## src/rtl/du_dump_receiver.sv

```systemverilog
// Debug-dump receiver: rebuilds PC, cycle count, register file and dirty-memory
// records from the byte stream the debug unit sends after a halt or step.
module du_dump_receiver #(
   parameter int NB_DATA    = 32,
   parameter int NB_REG     = 5,
   parameter int N_BITS     = 8,
   parameter int N_REGS     = 32,
   parameter int N_BYTES    = 4,
   parameter int N_TIMEOUT  = 100000,
   parameter int NB_TIMEOUT = 20
) (
   input  logic               i_clock,
   input  logic               i_reset,
   input  logic               i_rx_done,
   input  logic [N_BITS-1:0]  i_rx_data,
   input  logic               i_arm,
   output logic [N_BITS-1:0]  o_pc,
   output logic [N_BITS-1:0]  o_cycles,
   output logic               o_reg_we,
   output logic [NB_REG-1:0]  o_reg_addr,
   output logic [NB_DATA-1:0] o_reg_data,
   output logic               o_mem_we,
   output logic [N_BITS-1:0]  o_mem_addr,
   output logic [NB_DATA-1:0] o_mem_data,
   output logic [N_BITS-1:0]  o_mem_count,
   output logic               o_busy,
   output logic               o_frame_done,
   output logic               o_error,
   output logic [2:0]         o_state
);

   // state    | meaning
   // IDLE     | waiting for arm; stray bytes flag an error
   // PC       | expecting program-counter byte
   // CYC      | expecting cycle-count byte
   // REG      | assembling register words, index 0..N_REGS-1
   // MEM_ADDR | expecting a record address, or idle timeout ends the dump
   // MEM_DATA | assembling a record data word
   // DONE     | one-cycle frame-done pulse
   localparam logic [2:0] IDLE     = 3'd0;
   localparam logic [2:0] PC       = 3'd1;
   localparam logic [2:0] CYC      = 3'd2;
   localparam logic [2:0] REG      = 3'd3;
   localparam logic [2:0] MEM_ADDR = 3'd4;
   localparam logic [2:0] MEM_DATA = 3'd5;
   localparam logic [2:0] DONE     = 3'd6;

   localparam int NB_BCNT = (N_BYTES > 1) ? $clog2(N_BYTES) : 1;
   localparam logic [NB_BCNT-1:0]    BYTE_LAST = NB_BCNT'(N_BYTES - 1);
   localparam logic [NB_REG-1:0]     REG_LAST  = NB_REG'(N_REGS - 1);
   localparam logic [NB_TIMEOUT-1:0] TMO_LAST  = NB_TIMEOUT'(N_TIMEOUT - 1);

   logic [2:0]              state;
   logic [2:0]              state_nx;
   logic [NB_BCNT-1:0]      byte_cnt;
   logic [NB_REG-1:0]       reg_idx;
   logic [NB_TIMEOUT-1:0]   tmo_cnt;
   logic [NB_DATA-N_BITS-1:0] acc;
   logic                    strobe;
   logic                    word_last;
   logic                    timed;
   logic                    tmo_hit;

   always_comb begin
      strobe    = i_rx_done & ~i_arm;
      word_last = strobe && (byte_cnt == BYTE_LAST);
      timed     = (state == PC) || (state == CYC) || (state == REG) ||
                  (state == MEM_ADDR) || (state == MEM_DATA);
      tmo_hit   = timed && !i_rx_done && (tmo_cnt == TMO_LAST);
      state_nx  = state;
      if (i_arm) begin
         state_nx = PC;
      end else begin
         case (state)
            IDLE:     state_nx = IDLE;
            PC:       if (strobe) state_nx = CYC;
                      else if (tmo_hit) state_nx = DONE;
            CYC:      if (strobe) state_nx = REG;
                      else if (tmo_hit) state_nx = DONE;
            REG:      if (word_last && (reg_idx == REG_LAST)) state_nx = MEM_ADDR;
                      else if (tmo_hit) state_nx = DONE;
            MEM_ADDR: if (strobe) state_nx = MEM_DATA;
                      else if (tmo_hit) state_nx = DONE;
            MEM_DATA: if (word_last) state_nx = MEM_ADDR;
                      else if (tmo_hit) state_nx = DONE;
            DONE:     state_nx = IDLE;
            default:  state_nx = IDLE;
         endcase
      end
   end

   always_ff @(posedge i_clock or posedge i_reset) begin
      if (i_reset) begin
         state        <= IDLE;
         byte_cnt     <= '0;
         reg_idx      <= '0;
         tmo_cnt      <= '0;
         acc          <= '0;
         o_pc         <= '0;
         o_cycles     <= '0;
         o_reg_we     <= 1'b0;
         o_reg_addr   <= '0;
         o_reg_data   <= '0;
         o_mem_we     <= 1'b0;
         o_mem_addr   <= '0;
         o_mem_data   <= '0;
         o_mem_count  <= '0;
         o_busy       <= 1'b0;
         o_frame_done <= 1'b0;
         o_error      <= 1'b0;
      end else begin
         state        <= state_nx;
         o_busy       <= (state_nx != IDLE);
         o_frame_done <= (state_nx == DONE);
         o_reg_we     <= 1'b0;
         o_mem_we     <= 1'b0;
         if (i_arm) begin
            byte_cnt    <= '0;
            reg_idx     <= '0;
            tmo_cnt     <= '0;
            o_mem_count <= '0;
            o_error     <= 1'b0;
         end else begin
            // Idle-gap counter: cleared by any byte, only runs while a dump is open
            if (!timed || i_rx_done || tmo_hit)
               tmo_cnt <= '0;
            else if (tmo_cnt != '1)
               tmo_cnt <= tmo_cnt + 1'b1;

            case (state)
               IDLE: if (i_rx_done) o_error <= 1'b1;
               PC:   if (strobe) o_pc <= i_rx_data;
               CYC:  if (strobe) o_cycles <= i_rx_data;
               REG: if (strobe) begin
                  byte_cnt <= byte_cnt + 1'b1;
                  if (word_last) begin
                     byte_cnt   <= '0;
                     o_reg_data <= {i_rx_data, acc};
                     o_reg_addr <= reg_idx;
                     o_reg_we   <= 1'b1;
                     reg_idx    <= reg_idx + 1'b1;
                  end else begin
                     acc <= {i_rx_data, acc[NB_DATA-N_BITS-1:N_BITS]};
                  end
               end
               MEM_ADDR: if (strobe) begin
                  o_mem_addr <= i_rx_data;
                  byte_cnt   <= '0;
               end
               MEM_DATA: if (strobe) begin
                  byte_cnt <= byte_cnt + 1'b1;
                  if (word_last) begin
                     byte_cnt   <= '0;
                     o_mem_data <= {i_rx_data, acc};
                     o_mem_we   <= 1'b1;
                     if (o_mem_count != '1) o_mem_count <= o_mem_count + 1'b1;
                  end else begin
                     acc <= {i_rx_data, acc[NB_DATA-N_BITS-1:N_BITS]};
                  end
               end
               default: ;
            endcase

            // A timeout drops any half-built word; only MEM_ADDR ends cleanly
            if (tmo_hit) begin
               byte_cnt <= '0;
               if (state != MEM_ADDR) o_error <= 1'b1;
            end
         end
      end
   end

   assign o_state = state;

endmodule

```

## config.mk

```make
export PLATFORM = asap7
export DESIGN_NAME = du_dump_receiver
export DESIGN_NICKNAME = d
export VERILOG_FILES = /design/src/rtl/du_dump_receiver.sv
export SDC_FILE = /design/constraint.sdc
export NUM_CORES = 1
export LEC_CHECK = 0
export ABC_CLOCK_PERIOD_IN_PS = 730
export BUFFER_PORTS_ARGS = -buffer_cell BUFx2_ASAP7_75t_R
export CORE_MARGIN = 1
export CORE_UTILIZATION = 40
export CORNER = TC
export DETAILED_ROUTE_END_ITERATION = 8
export GPL_TIMING_DRIVEN = 1
export PLACE_DENSITY = 0.65
export REMOVE_ABC_BUFFERS = 1
export SYNTH_ARGS = -nofsm -noshare
export SYNTH_HDL_FRONTEND = slang
export SYNTH_SLANG_ARGS = --single-unit
```

## constraint.sdc

```tcl
# times in ps, capacitances in fF
create_clock -name i_clock -period 730 [get_ports i_clock]
set_input_delay 146 -clock i_clock [delete_from_list [all_inputs] [get_ports i_clock]]
set_output_delay 146 -clock i_clock [all_outputs]
set_load 0.5 [all_outputs]
```

## Word-level counts from Yosys, hierarchy flattened

Index checks and enable logic that the tools add are counted.

- Input port bits: 12
- Flip-flop bits (word level): 160
- Word-level logic and storage cells: 106

- Equal/unequal tests: 14
- Bitwise operators: 3
- Muxes and demuxes: 37
- Reductions and logical operators: 31
- $add $sub $neg: 4

Operators with widths:

| operator | count |
|---|---|
| two-way mux 20 bit | 3 |
| two-way mux 8 bit | 5 |
| two-way mux 3 bit | 7 |
| adder 20 x 1 -> 20 bit (second input constant) | 1 |
| == test 20 x 17 -> 1 bit (second input constant) | 1 |
| two-way mux 5 bit | 4 |
| inequality test 20 bit (second input constant) | 1 |
| AND reduction 4 bit | 4 |
| case mux 3 bit (5 select lines) | 1 |
| AND reduction 3 bit | 5 |
| two-way mux 1 bit | 11 |
| two-way mux 2 bit | 5 |
| nonzero test 2 bit | 5 |
| == test 3 bit (second input constant) | 3 |
| adder 8 x 1 -> 8 bit (second input constant) | 1 |
| inequality test 8 bit (second input constant) | 1 |
| == test 3 x 2 -> 1 bit (second input constant) | 2 |
| logical OR 1 bit | 6 |
| nonzero test 3 bit | 2 |
| adder 5 x 1 -> 5 bit (second input constant) | 1 |
| == test 5 bit (second input constant) | 1 |
| logical AND 1 bit | 4 |
| inequality test 4 x 1 -> 1 bit (second input constant) | 1 |
| inequality test 4 bit (second input constant) | 1 |
| other kinds (11) | 13 |

## Logic depth before layout (Yosys ltp)

Gate-level depths: netlist of the first run.

- Depth after elaboration: 12
- Mapped depth: 9
- Mapped depth without buffers: 5

## Least setup slack after synthesis of the first run

No wires, ideal clock.

- Path type: input to register
- From: in i_rx_done
- To: reg o_mem_data[10]
- Path slack: 350.0 ps
- Setup time: 18.8 ps
- Path buffers: 4
- Arrival: 361.1 ps
- Stages: 8
- Cells stage by stage: BUFx3 > INVx1 > OR5x1 > BUFx3 > INVx1 > BUFx2 > BUFx2 > OA21x2

- Longest elaborated chain between the ends: 3

Ends and longest elaborated chain:

| item | line | source |
|---|---|---|
| from (decl) | 14 | `input logic i_rx_done,` |
| bitwise AND 1 bit * | 65 | `strobe = i_rx_done & ~i_arm;` |
| logical AND 1 bit | 66 | `word_last = strobe && (byte_cnt == BYTE_LAST);` |
| AND reduction 4 bit (no source line) * | - |  |
| to (signal assigned) | 154 | `o_mem_data <= {i_rx_data, acc};` |
| to (decl) | 24 | `output logic [NB_DATA-1:0] o_mem_data,` |

Every way passes the cells marked *; elsewhere a longest branch is shown, timed or not.
A chain may end at the register's enable or synchronous reset.

## Worst setup path after layout of the first run

- From: in i_arm
- To: reg o_reg_data[20]

- Longest elaborated chain between the ends: 4

Ends and longest elaborated chain:

| item | line | source |
|---|---|---|
| from (decl) | 16 | `input logic i_arm,` |
| NOT 1 bit (no source line) * | - |  |
| bitwise AND 1 bit | 65 |  |
| logical AND 1 bit | 66 |  |
| AND reduction 4 bit (no source line) * | - |  |
| to (signal assigned) | 138 | `o_reg_data <= {i_rx_data, acc};` |
| to (decl) | 21 | `output logic [NB_DATA-1:0] o_reg_data,` |

Marks and branches as above.

==> impl_metrics.tcl, run 1 <==
set metrics [dict create \
    cts-resized-gates 0 \
    rows 61 \
    die_h_um 18.7 \
    p_per_area_mw_per_mm2 3890 \
    crit_type "in2reg" \
    fin_crit_sh_pct 57.8 \
    drive_above_1_share_pct 35.1 \
    fmax_ghz 2.37 \
    peakVddDrop_v 0.00227 \
    ctsRootBufferMaster "BUFx4" \
    avgViaCountPerCell 6.50 \
    synthFlopType "DFFASRHQNx1" \
    cp-start-kind "primary input" \
    num_vias 7423 \
    clockBufferDepth 2 \
    run_status "completed" \
    cts_tree "done" \
    port_buffers 120 \
    cts-buffers-inserted 17 \
    first_pass_iters 2 \
    core_area_um2 275 \
    drt_iter0_drc 159 \
    fin_nets 1019 \
    netlist_instances 747 \
    gp_congestion 0.524 \
    yosys_warnings 1 \
    setup_violations 0 \
    p_leak_nw 101 \
    final-max-slew-violation-count 0 \
    drv_cap 0 \
    synthArstFlopShare_pct 100 \
    period_minus_slack_ps 422 \
    slowest_stage "AND2x2" \
    synth-seq-area-share_pct 54.1 \
    drcViolationCount 0 \
    critical_path_arrival_ps 483 \
    grt_pass1_wl_um 3490 \
    yosys.area.top_type "DFFASRHQNx1" \
    synth_top_area_share_pct 54.1 \
    syn_area_um2 112 \
    holdWs_ps 64.8 \
    cp.required_ps 791 \
    synth_cell_types 33 \
    htree_num_levels 4 \
    dieArea_um2 351 \
    hp-class "reg2reg" \
    cts_setup_buffers 0 \
    ios 121 \
    routed_wl_um 2230 \
    wl_per_cell_um 1.96 \
    max-slew-margin-rel_pct 17.5 \
    dp_hpwl_um 1530 \
    ant_nets 0 \
    clk_pin_slew_ps 20 \
    endpoint_kind "register" \
    ys_seq_elements 160 \
    fp.dieW_um 18.7 \
    cp_max_fo 43 \
    grt_overflow 0 \
    crit_path_max_incr_delay_ps 94 \
    start_util_pct 40.8 \
    area_growth_pct 20.6 \
    place_area_um2 129 \
    clock_sinks 160 \
    insertedDiodeCount 0 \
    ctsHoldBuffers 0 \
    synth_area_per_cell_um2 0.150 \
    grt_pass1_vias 6489 \
    hold_viol_final 0 \
    max_slew.worst_pin.slew_ps 264 \
    path_cells "BUFx2 -> INVx1 -> AND3x1 -> AND2x2 -> BUFx6f -> OA21x2" \
    track_usage_pct 7.86 \
    tns_ps 0 \
    stdcell_area_um2 135 \
    synthTopCellsByArea "DFFASRHQNx1 54%, OA21x2 10%, NAND2x1 7.3%" \
    power.total_mw 0.526 \
    finClkSkew_ps 6.39 \
    rsz0062_at_grt "no" \
    grt_max_degree 93 \
    clk_latency_ps 86 \
]
==> worst max-delay path, delay by kind of cell <==
kind | cells | cell delay, ps
buffers and inverters | 3 | 154
AND/OR/NAND/NOR | 2 | 137
AO/OA/AOI/OAI | 1 | 29
==> registers in the layout, summed over array words and instances (netlist names) <==
name          cells
o_cycles          8
o_mem_count       8
o_reg_we          1
o_error           1
acc              24
o_mem_we          1
o_state           3
o_mem_addr        8
o_pc              8
byte_cnt          2
tmo_cnt          20
o_reg_data       32
o_busy            1
reg_idx           5
o_reg_addr        5
o_frame_done      1
o_mem_data       32
==> report_power, final <==
| group | leakage (nW) | switching, mW | internal, mW | total [mW] |
|---|---|---|---|---|
| sequential | 26.1 | 0.0204 | 0.204 | 0.224 |
| clock | 7.28 | 0.120 | 0.112 | 0.232 |
| combinational | 67.3 | 0.0352 | 0.0354 | 0.0707 |
==> cell families (layout without fill, tap and decap cells) <==
family,count (synthesis),count (layout),synth area share [%]
and+or+nand+nor,235,235,19.4
buffers and inverters,168,282,7.93
AOI/OAI and AO/OA,167,167,16.3
DFF,160,160,54.1
xor gates and xnor gates,16,16,2.29
other,1,160,0.0390
==> synthesized netlist by cell type, types with 4 or more instances <==
| cell | count |
|---|---|
| BUFx2 | 32 |
| AOI21x1 | 20 |
| XOR2x2 | 10 |
| AO21x1 | 5 |
| OR4x1 | 18 |
| NAND2x1 | 94 |
| AO21x2 | 10 |
| BUFx3 | 7 |
| OR3x1 | 24 |
| AND2x2 | 30 |
| NOR3x1 | 4 |
| OAI21x1 | 10 |
| OR5x1 | 11 |
| XNOR2x2 | 6 |
| OR2x2 | 16 |
| INVx1 | 126 |
| DFFASRHQNx1 | 160 |
| AND3x1 | 15 |
| NOR2x1 | 13 |
| OA21x2 | 112 |
==> worst paths after layout <==
| check | end | from | depth (start not counted) | slack [ps] |
|---|---|---|---|---|
| worst min register to register | acc[5] | acc[13] | 1 | 65 |
| worst max-delay path | o_reg_data[20] | i_arm | 6 | 308 |
| min in group asynchronous | o_reg_data[11] | i_reset | 2 | 88 |
| worst min-delay path | acc[5] | acc[13] | 1 | 65 |
| worst max register to register | o_reg_data[20] | o_state[1] | 5 | 328 |
| max in group asynchronous | acc[9] | i_reset | 3 | 481 |
==> area by class of cell <==
cell class	count	area [µm²]
Clock inverter	14	3.30
Sequential cell	160	60.7
Fill cell	1457	140
Inverter	126	5.57
Timing Repair Buffer	124	9.21
Multi-Input combinational cell	418	42.5
Tap cell	122	3.56
Tie cell	160	7.00
Clock buffer	18	3.44
==> stage by stage <==
step,util [%],instances,worst slack (ps)
floorplan,-,864,149
detailed placement,46.8,1110,227
global route,49.2,1142,294
finish,49.2,1142,308
global placement,46.8,1110,231
CTS,49.2,1142,310
==> placed cells by master (no fill, tap or decap), drive strengths merged, types with 14 or more instances in the layout <==
| master | n |
|---|---|
| DFFASRHQN | 160 |
| TIEHI | 160 |
| BUF | 142 |
| INV | 132 |
| OA21 | 112 |
| NAND2 | 94 |
| AND2 | 30 |
| OR3 | 24 |
| AOI21 | 20 |
| OR4 | 20 |
| OR2 | 19 |
| AND3 | 15 |
| AO21 | 15 |
| NOR2 | 14 |
==> layer usage <==
layer | share of wire (%) | track usage (%) | wire length (µm)
M6 | 0 | 0 | 0
M3 | 48 | 15.1 | 1060
M5 | 2.6 | 1.64 | 57
M7 | 0 | 0 | 0
M2 | 41 | 19.5 | 911
M4 | 9.0 | 2.49 | 200
Note: power is estimated with default switching activity, not from simulation.
==> run 2, diff against run 1 <==
ABC_AREA = 1   (was unset)
ABC_CLOCK_PERIOD_IN_PS = 380   (was 730)
PLACE_DENSITY = 0.67   (was 0.65)
clock period = 380 ps   (was 730 ps; I/O delays follow)
==> impl_metrics.tcl, run 2 <==
set metrics [dict create \
    synth_most_common_cell "INVx1" \
    synth_common_cells "162 x INVx1, 160 x DFFASRHQNx1, 118 x AO21x1" \
    clock_sinks 160 \
    combPwrFrac_pct 18.3 \
    synthTopCellsByArea "DFFASRHQNx1 53%, AO21x1 8.9%, NOR2x1 6.7%" \
    crit_top_cell "NOR2x2" \
    gp_congestion 0.581 \
    grt_max_degree 69 \
    synthArstFlopShare_pct 100 \
    area_growth_pct 19.9 \
    ctsRootBufferMaster "BUFx4" \
    clk_latency_ps 86 \
    finClkSkew_ps 6.41 \
    dp_hpwl_um 1590 \
    drv_cap 0 \
    synth-seq-area-share_pct 52.5 \
    fmax_ghz 2.87 \
    clockBufferDepth 2 \
    final-max-slew-violation-count 0 \
    period_minus_slack_ps 348 \
    cp_num_buf_inv 2 \
    syn_area_um2 116 \
    synth_area_per_cell_um2 0.144 \
    endpoint_kind "register" \
    cp.required_ps 443 \
    cts_setup_buffers 0 \
    die_h_um 19.0 \
    clockPowerShare_pct 39.7 \
    p_leak_nw 104 \
    routed_wl_um 2280 \
    grt_overflow 0 \
    fin_nets 1092 \
    num_vias 7588 \
    max_slew.worst_pin.slew_ps 178 \
    cp-start-kind "register" \
    synth_top_area_share_pct 52.5 \
    wl_per_cell_um 1.87 \
    crit_path_max_incr_delay_ps 78 \
    ys_seq_elements 160 \
    track_usage_pct 7.85 \
    insertedDiodeCount 0 \
    htree_num_levels 4 \
    synthFlopType "DFFASRHQNx1" \
    drt_iter0_drc 200 \
    top_regs "o_mem_data (32), o_reg_data (32), acc (24)" \
    slowest_stage "DFFASRHQNx1" \
    grt_pass1_wl_um 3650 \
    cts-resized-gates 0 \
    core_area_um2 284 \
    r2r-end "tmo_cnt[16]" \
    synth_cell_types 34 \
    drive_above_1_share_pct 21.8 \
    avgViaCountPerCell 6.24 \
    crit_type "reg2reg" \
    hp-class "in2async" \
    r2r_cells 9 \
    cp_max_fo 14 \
    hold_viol_final 0 \
    ios 121 \
    p_sw_mw 0.351 \
    holdWs_ps 5.82 \
    rows 62 \
    ant_nets 0 \
    netlist_instances 804 \
    run_status "completed" \
    clk_pin_slew_ps 18 \
    dieArea_um2 361 \
    seq_power_share_pct 42.0 \
    finalWorstSetupSlack_ps 32.1 \
    final_common_cell "INVx1" \
    cts_tree "done" \
    cts-buffers-inserted 17 \
    critical_path_arrival_ps 411 \
    start_util_pct 40.7 \
    grt_pass1_vias 7072 \
    setup_violations 0 \
    max-slew-margin-rel_pct 44.3 \
    cpLargestDelayFamily "simple AND/OR/NAND/NOR gates" \
    rrSetupSlack_ps 32 \
    peakVddDrop_v 0.00386 \
    r2r_start "tmo_cnt[0]" \
    final_util_pct 48.8 \
    internal_power_mw 0.813 \
    fin_crit_sh_pct 91.5 \
    port_buffers 120 \
    path_cells "NOR2x2 -> NAND2x2 -> INVx3 -> NAND3x2 -> NOR2x2 -> NOR2x2 -> INVx2 -> AO21x1 -> OAI21x1" \
    p_per_area_mw_per_mm2 8410 \
    fp.dieW_um 19.0 \
    yosys_warnings 1 \
    yosys.area.top_type "DFFASRHQNx1" \
    drcViolationCount 0 \
    rsz0062_at_grt "no" \
    ctsHoldBuffers 0 \
    first_pass_iters 3 \
    mostFrequentLayoutCells "161 x INVx1, 160 x DFFASRHQNx1, 160 x TIEHIx1" \
    swShare_pct 30.2 \
    place_worst_setup_slack_ps 33.8 \
]
-- run 2: changes by cell type after synthesis, sizes merged, moves of 16 or more --
cell / delta
AND2: -18
OA21: -95
OR4: -19
INV: +46
OR2: -19
OAI21: +18
AO21: +103
AND3: +48
OR3: -16
NOR2: +84
NAND2: -55
-- run 2: cells by family after synthesis --
logic type | Yosys count | share of synthesized area (%)
buf+inv | 208 | 9.69
xor+xnor | 13 | 1.80
compound gates | 178 | 14.9
flops | 160 | 52.5
other cells | 1 | 0.0379
simple gates | 244 | 21.0
-- run 2: area by class of cell --
class	instances	area (µm²)
fillers	1505	145
flip-flops and latches	160	60.7
multi-input cells	435	43.6
repair buffers	134	10.3
inverters	172	7.92
tie cells	160	7.00
clock buffers	26	4.99
well taps	124	3.62
clock inverters	5	0.452
-- run 2: power by group through the flow --
stage	Sequential, mW	Clock, mW	Combinational (mW)
finish	0.489	0.462	0.213
global route	0.493	0.483	0.227
CTS	0.490	0.468	0.214
detailed placement	0.498	0	0.213
global placement	0.497	0	0.211
floorplan	0.496	0	0.158
-- run 2: how the worst max path moves through the flow --
stage | startpoint | end | slack [ps] | depth (start not counted)
final | tmo_cnt[0] | tmo_cnt[16] | 32 | 9
after global routing | tmo_cnt[0] | tmo_cnt[16] | 13 | 9
after CTS | tmo_cnt[0] | tmo_cnt[13] | 32 | 9
after detailed placement | tmo_cnt[0] | tmo_cnt[16] | 34 | 9
after global placement | tmo_cnt[0] | tmo_cnt[16] | 39 | 9
after floorplan | i_reset | acc[0] | -131 | 1
-- run 2: stage by stage --
stage                     TNS [ps]  area, µm²  instances  power, mW
final                            0        139       1216       1.16
after global routing             0        139       1216       1.20
after CTS                        0        139       1216       1.17
after detailed placement         0        133       1185      0.711
after global placement           0        133       1185      0.708
after floorplan             -24015        119        927      0.655
-- run 2: metal layers --
layer	wire length [µm]	track usage (%)	vias to the layer above
M1	-	-	2881
M2	898	18.3	4209
M3	1110	15.6	419
M4	220	2.88	79
M5	50	1.87	0
M6	0	0	0
M7	0	0	-
==> run 3, diff against run 2 <==
REMOVE_ABC_BUFFERS = unset   (was 1)
==> impl_metrics.tcl, run 3 (synthesis results as in run 2) <==
set metrics [dict create \
    run_status "completed" \
    ctsRootBufferMaster "BUFx4" \
    cts_tree "done" \
    dr.max_layer_used "M5" \
    htree_num_levels 4 \
    routed_wl_um 2320 \
    rrSetupSlack_ps 24 \
    cts-resized-gates 0 \
    cts-buffers-inserted 17 \
    mostFrequentLayoutCells "161 x INVx1, 160 x DFFASRHQNx1, 160 x TIEHIx1" \
    fin_nets 1096 \
    p_leak_nw 104 \
    final_common_cell "INVx1" \
    clock_sinks 160 \
    max_slew.worst_pin.slew_ps 171 \
    drcViolationCount 0 \
    finClkSkew_ps 7.13 \
    dieArea_um2 361 \
    max-slew-margin-rel_pct 46.7 \
    rows 62 \
    fmax_ghz 2.81 \
    avgViaCountPerCell 6.28 \
    endpoint_kind "register" \
    period_minus_slack_ps 356 \
    gp_congestion 0.543 \
    core_area_um2 284 \
    wl_m3_um 1150 \
    setup_violations 0 \
    fp.dieW_um 19.0 \
    clk_pin_slew_ps 19 \
    dp_hpwl_um 1670 \
    drv_cap 0 \
    area_growth_pct 22.0 \
    path_cells "INVx4 -> NAND2x2 -> NOR2x1 -> INVx1 -> NOR2x2 -> INVx1 -> AOI21x1 -> NOR2x1 -> NAND2x1 -> OAI21x1" \
    crit_path_max_incr_delay_ps 84 \
    dp.cells 1189 \
    r2r_cells 10 \
    die_h_um 19.0 \
    grt_max_degree 60 \
    wl_m2_um 901 \
    tns_ps 0 \
    insertedDiodeCount 0 \
    p_per_area_mw_per_mm2 8300 \
    track_usage_pct 7.90 \
    grt_pass1_wl_um 3650 \
    start_util_pct 40.7 \
    ctsHoldBuffers 0 \
    cp.required_ps 442 \
    critical_path_arrival_ps 418 \
    port_buffers 120 \
    clockBufferDepth 2 \
    slowest_stage "DFFASRHQNx1" \
    drt_iter0_drc 216 \
    grt_overflow 0 \
    cp_max_fo 12 \
    fin_crit_sh_pct 93.7 \
    grt_pass1_vias 7042 \
    hold_viol_final 0 \
    clk_latency_ps 87 \
    first_pass_iters 4 \
    crit_type "reg2reg" \
    hp-class "in2async" \
    rsz0062_at_grt "no" \
    cts_setup_buffers 0 \
    n_fill_cell 1477 \
    ios 121 \
    dr_wl_m4_um 198 \
    cp-start-kind "register" \
    wl_per_cell_um 1.90 \
    drive_above_1_share_pct 22.2 \
    stdcell_count 1221 \
    ant_nets 0 \
    peakVddDrop_v 0.00288 \
    num_vias 7672 \
    final-max-slew-violation-count 0 \
    top_regs "o_mem_data (32), o_reg_data (32), acc (24)" \
]
run 3: layer usage:
| metal | track usage (%) | vias up |
|---|---|---|
| M3 | 15.9 | 423 |
| M1 | - | 2891 |
| M4 | 2.17 | 89 |
| M2 | 18.5 | 4269 |
| M5 | 2.15 | 0 |
| M7 | 0 | - |
| M6 | 0 | 0 |
run 3: power breakdown:
part / internal (mW) / switching [mW]
Combinational: 0.0934 / 0.123
Clock: 0.226 / 0.238
Sequential: 0.446 / 0.0439
run 3: layout make-up:
type	instances	area [µm²]	share of cell area (%)
clock buffers	18	3.57	2.53
clock inverters	14	3.95	2.80
inverters	172	7.92	5.62
multi-input cells	435	43.6	31.0
flip-flops and latches	160	60.7	43.0
well taps	124	3.62	2.57
tie cells	160	7.00	4.96
repair buffers	138	10.6	7.53
run 3: through the flow:
stage	total power, mW	cell area, µm²	setup WS, ps	utilization, %	hold WS, ps
after floorplan	0.660	122	74.7	-	66.2
after global placement	0.715	133	33.7	47.0	69.5
after detailed placement	0.717	133	28.0	47.0	69.2
after CTS	1.18	141	25.4	49.7	16.7
after global routing	1.21	141	9.77	49.7	12.2
final	1.17	141	23.9	49.7	13.9
run 3: worst paths after layout:
path                              start        endpoint
min                             i_reset  o_mem_count[2]
min in group i_clock       i_rx_data[1]         o_pc[1]
max                          o_state[2]  o_mem_count[2]
max in group asynchronous       i_reset          acc[5]
max reg2reg                  o_state[2]  o_mem_count[2]
min reg2reg                      acc[1]   o_mem_data[1]
run 3: critical path: cells and delay by family, from the launching register on:
family | cells | cell delay (ps)
simple gates | 5 | 150
flops | 1 | 84
buf+inv | 3 | 64
compound gates | 2 | 28
